File: src/rtl/bb_uart_txp.sv
// -----------------------------------------------------------------------------
// bb_uart_txp -- asynchronous serial (UART-style) transmitter.
//
// Sends one frame per accepted request: start bit (0), DATA_BITS data bits
// LSB first, an optional parity bit, then STOP_BITS stop bits (1). Every bit
// is held for CLKS_PER_BIT cycles of bdclk. All outputs are registered.
//
// Ports:
//   bdclk   in   1          clock, all logic on the rising edge
//   rst     in   1          synchronous reset, active high
//   txen    in   1          transmit request, sampled every cycle
//   txreg   in   DATA_BITS  frame data, latched when the request is accepted
//   txd     out  1          serial line, idles high
//   txbsy   out  1          high while a frame is on the line
//   txdone  out  1          one-cycle pulse on the cycle after the last stop bit
//
// Configuration macro: BB_UART_TXP_PARITY_EN
//   defined   : PARITY selects 0 none / 1 odd / 2 even, parity bit after data
//   undefined : no parity hardware is built and PARITY has no effect
// -----------------------------------------------------------------------------
module bb_uart_txp #(
  parameter int DATA_BITS    = 8,
  parameter int CLKS_PER_BIT = 1,
  parameter int STOP_BITS    = 1,
  parameter int PARITY       = 0
) (
  input  logic                 bdclk,
  input  logic                 rst,
  input  logic                 txen,
  input  logic [DATA_BITS-1:0] txreg,
  output logic                 txd,
  output logic                 txbsy,
  output logic                 txdone
);

  // Divider only has to reach CLKS_PER_BIT-1; keep at least one bit.
  localparam int DIV_W = (CLKS_PER_BIT > 1) ? $clog2(CLKS_PER_BIT) : 1;
  // Bit counter indexes data bits (up to 7) and stop bits (up to 1).
  localparam int CNT_W = $clog2(DATA_BITS);

  localparam logic [DIV_W-1:0] DIV_LOAD  = DIV_W'(CLKS_PER_BIT - 1);
  localparam logic [CNT_W-1:0] LAST_DATA = CNT_W'(DATA_BITS - 1);
  localparam logic [CNT_W-1:0] LAST_STOP = CNT_W'(STOP_BITS - 1);

  // Elaboration-time guard on the legal parameter ranges.
  if ((DATA_BITS < 5) || (DATA_BITS > 8) || (CLKS_PER_BIT < 1) ||
      (STOP_BITS < 1) || (STOP_BITS > 2) || (PARITY < 0) || (PARITY > 2))
  begin : g_bad_cfg
    $error("bb_uart_txp: illegal parameter combination");
  end

`ifdef BB_UART_TXP_PARITY_EN
  localparam bit HAS_PAR = (PARITY == 1) || (PARITY == 2);
  logic par_q;
`endif

  typedef enum logic [2:0] {IDLE, START, DATA, PAR, STOP} state_t;

  state_t                 state_q;
  logic [DIV_W-1:0]       div_q;
  logic [CNT_W-1:0]       bitcnt_q;
  logic [DATA_BITS-1:0]   shreg_q;
  logic                   txd_q;
  logic                   txbsy_q;
  logic                   txdone_q;

  logic bit_end_d;
  logic last_stop_d;
  logic load_d;

  assign bit_end_d   = (div_q == '0);
  assign last_stop_d = (state_q == STOP) && bit_end_d && (bitcnt_q == LAST_STOP);
  // A request is taken when idle, or on the edge that ends the last stop bit
  // so that consecutive frames abut with no idle bit between them.
  assign load_d      = txen && ((state_q == IDLE) || last_stop_d);

  always_ff @(posedge bdclk) begin
    if (rst) begin
      state_q  <= IDLE;
      div_q    <= '0;
      bitcnt_q <= '0;
      shreg_q  <= '0;
      txd_q    <= 1'b1;
      txbsy_q  <= 1'b0;
      txdone_q <= 1'b0;
`ifdef BB_UART_TXP_PARITY_EN
      par_q    <= 1'b0;
`endif
    end else begin
      txdone_q <= 1'b0;
      if (load_d) begin
        state_q  <= START;
        div_q    <= DIV_LOAD;
        bitcnt_q <= '0;
        shreg_q  <= txreg;
        txd_q    <= 1'b0;
        txbsy_q  <= 1'b1;
        // Frame end and next start coincide: still report the finished frame.
        if (state_q == STOP) txdone_q <= 1'b1;
`ifdef BB_UART_TXP_PARITY_EN
        // Even parity is the XOR of the data; odd parity is its inverse.
        par_q    <= (^txreg) ^ (PARITY == 1);
`endif
      end else if (state_q != IDLE) begin
        if (!bit_end_d) begin
          div_q <= div_q - 1'b1;
        end else begin
          div_q <= DIV_LOAD;
          case (state_q)
            START: begin
              state_q  <= DATA;
              bitcnt_q <= '0;
              txd_q    <= shreg_q[0];
              shreg_q  <= shreg_q >> 1;
            end
            DATA: begin
              if (bitcnt_q == LAST_DATA) begin
                bitcnt_q <= '0;
`ifdef BB_UART_TXP_PARITY_EN
                if (HAS_PAR) begin
                  state_q <= PAR;
                  txd_q   <= par_q;
                end else
`endif
                begin
                  state_q <= STOP;
                  txd_q   <= 1'b1;
                end
              end else begin
                bitcnt_q <= bitcnt_q + 1'b1;
                txd_q    <= shreg_q[0];
                shreg_q  <= shreg_q >> 1;
              end
            end
            PAR: begin
              state_q  <= STOP;
              bitcnt_q <= '0;
              txd_q    <= 1'b1;
            end
            STOP: begin
              if (bitcnt_q == LAST_STOP) begin
                state_q  <= IDLE;
                txbsy_q  <= 1'b0;
                txdone_q <= 1'b1;
                txd_q    <= 1'b1;
              end else begin
                bitcnt_q <= bitcnt_q + 1'b1;
              end
            end
            default: begin
              state_q <= IDLE;
              txbsy_q <= 1'b0;
              txd_q   <= 1'b1;
            end
          endcase
        end
      end
    end
  end

  assign txd    = txd_q;
  assign txbsy  = txbsy_q;
  assign txdone = txdone_q;

endmodule

File: config.mk
export PLATFORM = asap7
export DESIGN_NAME = bb_uart_txp
export DESIGN_NICKNAME = d
export VERILOG_FILES = /design/src/rtl/bb_uart_txp.sv
export SDC_FILE = /design/constraint.sdc
export NUM_CORES = 1
export LEC_CHECK = 0
export BUFFER_PORTS_ARGS = -buffer_cell BUFx3_ASAP7_75t_R
export CAP_MARGIN = 10
export CORE_UTILIZATION = 48
export CORNER = BC
export CTS_CLUSTER_DIAMETER = 40
export DETAILED_ROUTE_END_ITERATION = 10
export PLACE_DENSITY = 0.81
export SLEW_MARGIN = 40
export SYNTH_ARGS = -nofsm -noshare
export SYNTH_HDL_FRONTEND = slang
export SYNTH_SLANG_ARGS = --single-unit
File: constraint.sdc
# times in ps, capacitances in fF
create_clock -name bdclk -period 170 [get_ports bdclk]
set_clock_uncertainty 10 [all_clocks]
set_input_delay 34 -clock bdclk [delete_from_list [all_inputs] [get_ports bdclk]]
set_output_delay 34 -clock bdclk [all_outputs]
set_load 1 [all_outputs]
==> flow_metrics.tcl, run 1 <==
set metrics [dict create \
    ys.flop_type "DFFHQNx1" \
    min_period_ps 169 \
    yosysWarnings 1 \
    hold_path_class "in -> reg" \
    drc 0 \
    start_util 0.493 \
    fp.dieW_um 8.05 \
    hold_viol 0 \
    p_seq_frac 0.434 \
    clock_path_buffers 2 \
    p_switching_uw 115 \
    synthesis.nets 158 \
    fp-row-count 22 \
    grt_max_degree 23 \
    cts_buffers 3 \
    cts_tree "done" \
    netlist.area_leader.share 0.282 \
    status "finished clean" \
    ant_nets 0 \
    wl_m2_um 125 \
    maxSlewViolCount 0 \
    yosysSeqAreaShare 0.282 \
    tightestPinTransition_ps 48.4 \
    dpl.hpwl_um 243 \
    p_comb_frac 0.281 \
    ys_types 28 \
    ir_worst_vdd_v 0.00510 \
    fin_setup_tns_ps 0 \
    synth_top_area_cell "DFFHQNx1" \
    power.leakage_uw 0.0144 \
    max-slew-margin-rel 0.849 \
    fp.dieH_um 8.05 \
    final.period_utilization 0.995 \
    io_pins 14 \
    wirelength_um 322 \
    synth-seq-cells 17 \
    vias 1358 \
    worst-path-max-fanout 12 \
    switching_share 0.281 \
    power.density_nw_per_um2 19700 \
    dr.pass1.iters 3 \
    clk_latency_ps 34 \
    path_clk_slew_ps 25 \
    diodes 0 \
    drv_cap 0 \
    coreArea_um2 35.6 \
    multi_input_area_um2 10.4 \
    pre_cts_ws_ps -3.28 \
    setup.worst_path.start_class "register" \
    via_per_inst 6.32 \
    routabilityCongestion 0.495 \
    seq_area_um2 4.99 \
    yosys-top-cells-area "DFFHQNx1 28%, NAND2x1 10%, OR3x1 8.5%" \
    wl_per_cell_um 1.50 \
    drive_gt1_frac 0.462 \
    grt_overflow 0 \
    synth_common_cells "21 x NAND2x1, 19 x INVx1, 17 x DFFHQNx1, 17 x OR3x1, 12 x AND2x2" \
    io_buffers 13 \
    syn_area_per_cell_um2 0.119 \
    max_freq_mhz 5910 \
    die_area_um2 64.8 \
    synthCells 147 \
    cp_data_required_time_ps 186 \
    first_global_vias 1336 \
    synth_area_um2 17.6 \
    total_power_uw 408 \
    drtIter0Drc 45 \
    dr_wl_m3_um 156 \
    nFillCells 181 \
    grt_use_total 0.0654 \
    finalSetupViolations 0 \
    crit_path_end_kind "register" \
    yosysMostFrequentCell "NAND2x1" \
    areaGrowthSynthToFinish_pct 18.0 \
    cts.htree.levels 1 \
    path_class "reg -> reg" \
    worst_slack_ps 0.862 \
    async_reset_ff_frac 0 \
    cts_sinks 17 \
    grt_pass1_wl_um 571 \
    layout.nets 183 \
    power.share.clock 0.286 \
    wl_m4_um 26 \
    cts_root_buf "BUFx2" \
    cp.arrival_ps 185 \
    rsz0062_at_grt "true" \
    p_int_uw 294 \
]
[registers in the layout, summed over array words and instances, names as in the netlist]
signal    flops
txbsy         1
state_q       3
shreg_q       8
txd           1
txdone        1
bitcnt_q      3
[final timing paths]
check	startpoint	depth (start not counted)	endpoint	slack, ps
worst max-delay path	state_q[1]	4	shreg_q[2]	0.9
worst min-delay path	txreg[7]	3	shreg_q[7]	3
worst max register to register	state_q[1]	4	shreg_q[2]	0.9
worst min register to register	txd	3	txd	36
[repair_timing]
item / CTS / global route
setup buffers: 0 / 1
hold buffers: 1 / 0
endpoints found under the setup margin: 0 / 12
hold endpoints to repair: 1 / 0
resized for setup: 0 / 4
[stage by stage]
stage,util,area [um2],cells,hold WS [ps]
2_1_floorplan,-,17.6,147,18.7
3_3_place_gp,0.563,20.0,209,35.5
3_5_place_dp,0.563,20.0,209,36.0
4_1_cts,0.577,20.6,214,3.03
5_1_grt,0.582,20.7,215,3.70
6_report,0.582,20.7,215,3.29
[worst max-delay path, stage by stage (launching register included)]
cell and delay, ps:
DFFHQNx2 54, AND2x4 19, OA211x2 32, NOR2x2 20, AO32x2 25
[logic make-up (layout without fill, tap and decap cells)]
group           after synthesis  in the layout  share of synthesized area
buf+inv                      30             54                      0.127
simple gates                 65             65                      0.346
xor+xnor                      1              1                    0.00914
compound gates               34             34                      0.235
flops                        17             17                      0.282
[per-layer routing]
| layer | part of all wire | global-route usage | up-vias |
|---|---|---|---|
| M1 | - | - | 555 |
| M2 | 0.39 | 0.154 | 721 |
| M3 | 0.48 | 0.129 | 75 |
| M4 | 0.081 | 0.0101 | 7 |
| M5 | 0.037 | 0.0251 | 0 |
| M6 | 0 | 0 | 0 |
| M7 | 0 | 0 | - |
[layout make-up]
class,count,area share
clock buffer,4,0.0218
timing repair buffer,31,0.134
tap,44,0.0619
sequential,17,0.241
multi-input combinational,100,0.501
inverter,19,0.0401
[cells in the final DEF (no fill, tap or decap), types with 2 or more instances in the layout]
cell type,n
AO32x2,6
OA21x2,5
AOI21x1,2
BUFx2,4
AND2x2,12
DFFHQNx2,2
AOI211x1,2
AND3x1,5
OR4x1,2
OA211x2,11
NAND2x1,21
OR3x1,17
AND3x2,2
DFFHQNx1,15
AO21x1,3
AO32x1,2
INVx1,19
BUFx3,28
[power by group through the flow]
| stage | Clock, uW | Sequential [uW] | Combinational (uW) |
|---|---|---|---|
| floorplan | 0 | 181 | 95.1 |
| global placement | 0 | 182 | 111 |
| detailed placement | 0 | 183 | 113 |
| CTS | 118 | 177 | 114 |
| global route | 122 | 178 | 120 |
| finish | 117 | 177 | 115 |
Power figures use the tool's default switching activity.
==> run 2: changes to the inputs <==
--- a/config.mk
+++ b/config.mk
@@ -12,6 +12,7 @@
 export CTS_CLUSTER_DIAMETER = 40
 export DETAILED_ROUTE_END_ITERATION = 10
 export PLACE_DENSITY = 0.81
+export SETUP_SLACK_MARGIN = 40.0
 export SLEW_MARGIN = 40
 export SYNTH_ARGS = -nofsm -noshare
 export SYNTH_HDL_FRONTEND = slang
==> flow_metrics.tcl, run 2 (synthesis gave the netlist of run 1 again) <==
set metrics [dict create \
    hold_path_class "in -> reg" \
    grt_use_total 0.0653 \
    drive_gt1_frac 0.494 \
    dp.cells 207 \
    cp.arrival_ps 185 \
    min_period_ps 168 \
    final.period_utilization 0.990 \
    worst-path-max-fanout 10 \
    die_area_um2 64.8 \
    total_power_uw 381 \
    cts_buffers 3 \
    path_class "reg -> reg" \
    setup.worst_path.start_class "register" \
    fp.dieH_um 8.05 \
    rsz0062_at_grt "true" \
    drtIter0Drc 31 \
    wl_m4_um 33 \
    vias 1405 \
    fin_util 0.607 \
    hold_viol 0 \
    power.leakage_uw 0.0158 \
    cts_sinks 17 \
    routabilityCongestion 0.491 \
    p_int_uw 266 \
    diodes 0 \
    first_global_vias 1337 \
    top_register "shreg_q" \
    fp-row-count 22 \
    p_switching_uw 115 \
    fp.dieW_um 8.05 \
    instances_no_fill 220 \
    max-slew-margin-rel 0.851 \
    dr_wl_m3_um 171 \
    layout.nets 188 \
    tightestPinTransition_ps 47.7 \
    finalSetupViolations 0 \
    postLayoutCellArea_um2 21.6 \
    path_clk_slew_ps 22 \
    clock_path_buffers 2 \
    start_util 0.493 \
    p_comb_frac 0.322 \
    cts.htree.levels 1 \
    cp_data_required_time_ps 187 \
    wirelength_um 343 \
    coreArea_um2 35.6 \
    power.density_nw_per_um2 17600 \
    cts_root_buf "BUFx2" \
    maxSlewViolCount 0 \
    drc 0 \
    crit_path_end_kind "register" \
    dr.pass1.iters 2 \
    io_pins 14 \
    dpl.hpwl_um 240 \
    io_buffers 13 \
    grt_overflow 0 \
    cts_tree "done" \
    p_seq_frac 0.466 \
    dpl_cell_area_um2 19.9 \
    areaGrowthSynthToFinish_pct 23.1 \
    status "finished clean" \
    switching_share 0.303 \
    largest_reg_flops 8 \
    grt_pass1_wl_um 548 \
    max_freq_mhz 5940 \
    wl_per_cell_um 1.56 \
    layout_common_cells "27 x BUFx3, 20 x NAND2x1, 17 x INVx1, 17 x OR3x1, 16 x DFFHQNx1" \
    drv_cap 0 \
    clk_latency_ps 33 \
    grt_max_degree 21 \
    power.share.clock 0.212 \
    wl_m2_um 129 \
    ir_worst_vdd_v 0.00412 \
    via_per_inst 6.39 \
    layout_commonest_cell "BUFx3" \
    reg_top3 "shreg_q (8), bitcnt_q (3), state_q (3)" \
    ant_nets 0 \
]
run 2: layer usage:
layer  track usage  vias to the layer above  share of wire
M1               -                      565              -
M2           0.140                      751           0.38
M3           0.132                       78           0.50
M4          0.0183                       11          0.096
M5          0.0278                        0          0.026
M6               0                        0              0
M7               0                        -              0
run 2: through the flow:
| stage | hold slack (ps) | setup TNS, ps | setup WS (ps) |
|---|---|---|---|
| after floorplan | 18.7 | -11.1 | -1.66 |
| after global placement | 34.8 | 0 | 1.19 |
| after detailed placement | 35.0 | -1.41 | -1.28 |
| after CTS | 2.44 | 0 | 4.40 |
| after global routing | 1.75 | 0 | 0.294 |
| final | 2.68 | 0 | 1.78 |
run 2: critical path, cell delays in order, from the launching register on:
cell and delay, ps:
DFFHQNx1 49, AND3x4 25, OA211x2 31, BUFx6f 19
AO21x1 12, AND2x2 14
run 2: layout make-up:
cell class	instances	area [um2]
sequential	17	4.97
fill	163	14.0
tap	44	1.28
clock buffer	4	0.292
timing repair buffer	35	3.43
multi-input combinational	101	10.8
inverter	19	0.860
run 2: final timing paths:
check             slack (ps)  cells past startpoint    endpoint        start
setup reg to reg           2                      5       txbsy  bitcnt_q[2]
setup / recovery           2                      5       txbsy  bitcnt_q[2]
hold / removal             3                      3  shreg_q[7]     txreg[7]
hold reg to reg           42                      2  shreg_q[7]   shreg_q[7]
run 2: power by group through the flow:
stage | clock, uW | sequential (uW) | combinational (uW)
after detailed placement | 0 | 183 | 111
after global routing | 86.6 | 178 | 126
after floorplan | 0 | 181 | 95.4
final | 80.8 | 177 | 123
after CTS | 81.7 | 177 | 116
after global placement | 0 | 182 | 110
run 2: what timing repair did:
item / CTS / global route
hold endpoints to repair: 1 / 0
setup buffers: 5 / 2
cloned: 0 / 1
gates resized for setup: 2 / 12
pin swaps: 4 / 6
setup endpoints to repair: 20 / 20
hold buffers: 1 / 0
==> run 3: changes to the inputs <==
--- a/config.mk
+++ b/config.mk
@@ -5,13 +5,13 @@
 export SDC_FILE = /design/constraint.sdc
 export NUM_CORES = 1
 export LEC_CHECK = 0
+export ABC_AREA = 1
 export BUFFER_PORTS_ARGS = -buffer_cell BUFx3_ASAP7_75t_R
 export CAP_MARGIN = 10
-export CORE_UTILIZATION = 48
+export CORE_UTILIZATION = 35
 export CORNER = BC
 export CTS_CLUSTER_DIAMETER = 40
 export DETAILED_ROUTE_END_ITERATION = 10
-export PLACE_DENSITY = 0.81
 export SETUP_SLACK_MARGIN = 40.0
 export SLEW_MARGIN = 40
 export SYNTH_ARGS = -nofsm -noshare
==> flow_metrics.tcl, run 3 <==
set metrics [dict create \
    io_buffers 13 \
    largest_reg_flops 8 \
    ys_types 22 \
    fp-row-count 24 \
    die_area_um2 77.9 \
    synth_area_um2 16.3 \
    start_util 0.373 \
    crit_path_end_kind "register" \
    critical-path-slowest-cell "DFFHQNx2" \
    drc 0 \
    cp_top_family "flip-flops" \
    cp_data_required_time_ps 184 \
    drtIter0Drc 8 \
    areaGrowthSynthToFinish_pct 35.5 \
    grt_overflow 0 \
    final.period_utilization 1.00 \
    grt_use_m2 0.113 \
    pre_cts_ws_ps -4.86 \
    max_freq_mhz 5870 \
    min_period_ps 170 \
    cts_buffers 3 \
    clock_path_buffers 2 \
    holdPathEnd "shreg_q[7]" \
    multi_input_area_um2 10.0 \
    fp.dieH_um 8.82 \
    grt_pass1_wl_um 481 \
    vias 1140 \
    violations "setup timing" \
    dpl.hpwl_um 221 \
    synth-seq-cells 17 \
    wl_m2_um 116 \
    fp.dieW_um 8.82 \
    finalSetupViolations 3 \
    critPathMaxStageDelay_ps 53 \
    syn_area_per_cell_um2 0.123 \
    seq_area_um2 5.02 \
    path_clk_slew_ps 22 \
    drv_cap 0 \
    cts.htree.levels 1 \
    worst-path-max-fanout 7 \
    yosysSeqAreaShare 0.304 \
    tightestPinTransition_ps 44.4 \
    min_path_cells 3 \
    reg_top3 "shreg_q (8), bitcnt_q (3), state_q (3)" \
    routabilityCongestion 0.479 \
    nFillCells 227 \
    path_class "reg -> reg" \
    coreArea_um2 43.7 \
    setup.worst_path.start_class "register" \
    wl_per_cell_um 1.21 \
    maxSlewViolCount 0 \
    ant_nets 0 \
    dr_wl_m3_um 128 \
    worst_slack_ps -0.357 \
    layout.nets 187 \
    first_global_vias 1120 \
    fin_setup_tns_ps -0.647 \
    async_reset_ff_frac 0 \
    r2r_cells 7 \
    cts_sinks 17 \
    yosysWarnings 1 \
    hp-start "txreg[7]" \
    total_power_uw 384 \
    yosys-top-cells-area "DFFHQNx1 30%, AOI21x1 12%, NAND3x1 12%" \
    globalRoute.busiestLayer "M2" \
    wl_m4_um 15 \
    io_pins 14 \
    hold_path_class "in -> reg" \
    clk_latency_ps 33 \
    rsz0062_at_grt "true" \
    synth_common_cells "27 x INVx1, 17 x AOI21x1, 17 x DFFHQNx1, 14 x NOR2x1, 12 x NAND3x1" \
    status "complete, but fails checks" \
    reg2reg_from "bitcnt_q[0]" \
    hold_viol 0 \
    drive_gt1_frac 0.411 \
    r2r_end "shreg_q[0]" \
    via_per_inst 5.11 \
    cts_tree "done" \
    grt_use_total 0.0491 \
    layout_commonest_cell "BUFx3" \
    power.leakage_uw 0.0142 \
    diodes 0 \
    netlist.area_leader.share 0.304 \
    worstPathCellList "NOR2x1 -> NAND2x1 -> AOI21x1 -> BUFx6f -> NOR2x2 -> NOR2x1 -> AOI21x1" \
    yosysMostFrequentCell "INVx1" \
    ir_worst_vdd_v 0.00379 \
    cp.arrival_ps 185 \
    layout_common_cells "38 x BUFx3, 26 x INVx1, 17 x AOI21x1" \
    r2r_slack_ps -0.4 \
    path_buf_inv 1 \
    synthCells 132 \
    dr.pass1.iters 3 \
    grt_max_degree 10 \
    m4_usage 0.0101 \
    power.density_nw_per_um2 17400 \
    max-slew-margin-rel 0.861 \
    ys.flop_type "DFFHQNx1" \
    wirelength_um 269 \
    synth_top_area_cell "DFFHQNx1" \
    grtUsagem3 0.0934 \
    cts_root_buf "BUFx2" \
    synthesis.nets 143 \
    top_register "shreg_q" \
]
## run 3: layout make-up
class                           count  share of cell area
Sequential cell                    17               0.227
Clock buffer                        4              0.0132
Timing Repair Buffer               43               0.179
Multi-Input combinational cell     81               0.454
Tap cell                           48              0.0634
Inverter                           30              0.0634
## run 3: logic make-up (layout without fill, tap and decap cells)
family | count (synthesis) | count (layout) | share of synthesized area
and+or+nand+nor | 49 | 49 | 0.357
buffers and inverters | 34 | 77 | 0.115
DFF | 17 | 17 | 0.304
AOI/OAI and AO/OA | 32 | 32 | 0.224
## run 3: what timing repair did
| item | in CTS | in global routing |
|---|---|---|
| resized for setup | 2 | 5 |
| setup buffers | 7 | 2 |
| endpoints found under the hold margin | 2 | 0 |
| setup endpoints to repair | 19 | 20 |
| pin swaps | 7 | 3 |
| hold buffers | 1 | 0 |
## run 3: worst max path at each step
| stage | start | end | cells after the start |
|---|---|---|---|
| finish | bitcnt_q[0] | shreg_q[0] | 7 |
| CTS | state_q[1] | shreg_q[7] | 7 |
| global placement | bitcnt_q[1] | shreg_q[0] | 7 |
| detailed placement | bitcnt_q[0] | shreg_q[4] | 7 |
| global route | bitcnt_q[0] | shreg_q[4] | 7 |
| floorplan | bitcnt_q[0] | bitcnt_q[2] | 7 |
## run 3: stage by stage
step	hold slack (ps)	instances	utilization	instance area, um2
finish	1.65	223	0.505	22.1
floorplan	27.0	132	-	16.7
CTS	1.05	221	0.497	21.7
global placement	35.8	209	0.472	20.6
global route	1.32	223	0.505	22.1
detailed placement	36.1	209	0.472	20.6
## run 3: where the power goes
part | total [uW] | internal (uW) | switching (uW) | leakage (uW)
logic | 131 | 57.9 | 73.5 | 0.0111
clock network | 80.2 | 31.5 | 48.7 | 0.000174
registers | 173 | 164 | 9.12 | 0.00292
total | 384 | 253 | 131 | 0.0142
## run 3: routing by layer
metal  vias up  part of all wire
M1         496                 -
M2         604              0.43
M3          34              0.48
M4           6             0.056
M5           0             0.033
M6           0                 0
M7           -                 0
## run 3: worst register-to-register path: cells and delay by family, from the launching register on
family | cells | stage delay (ps)
flip-flops | 1 | 53
AND/OR/NAND/NOR | 4 | 53
AO/OA/AOI/OAI | 2 | 25
buffers and inverters | 1 | 21
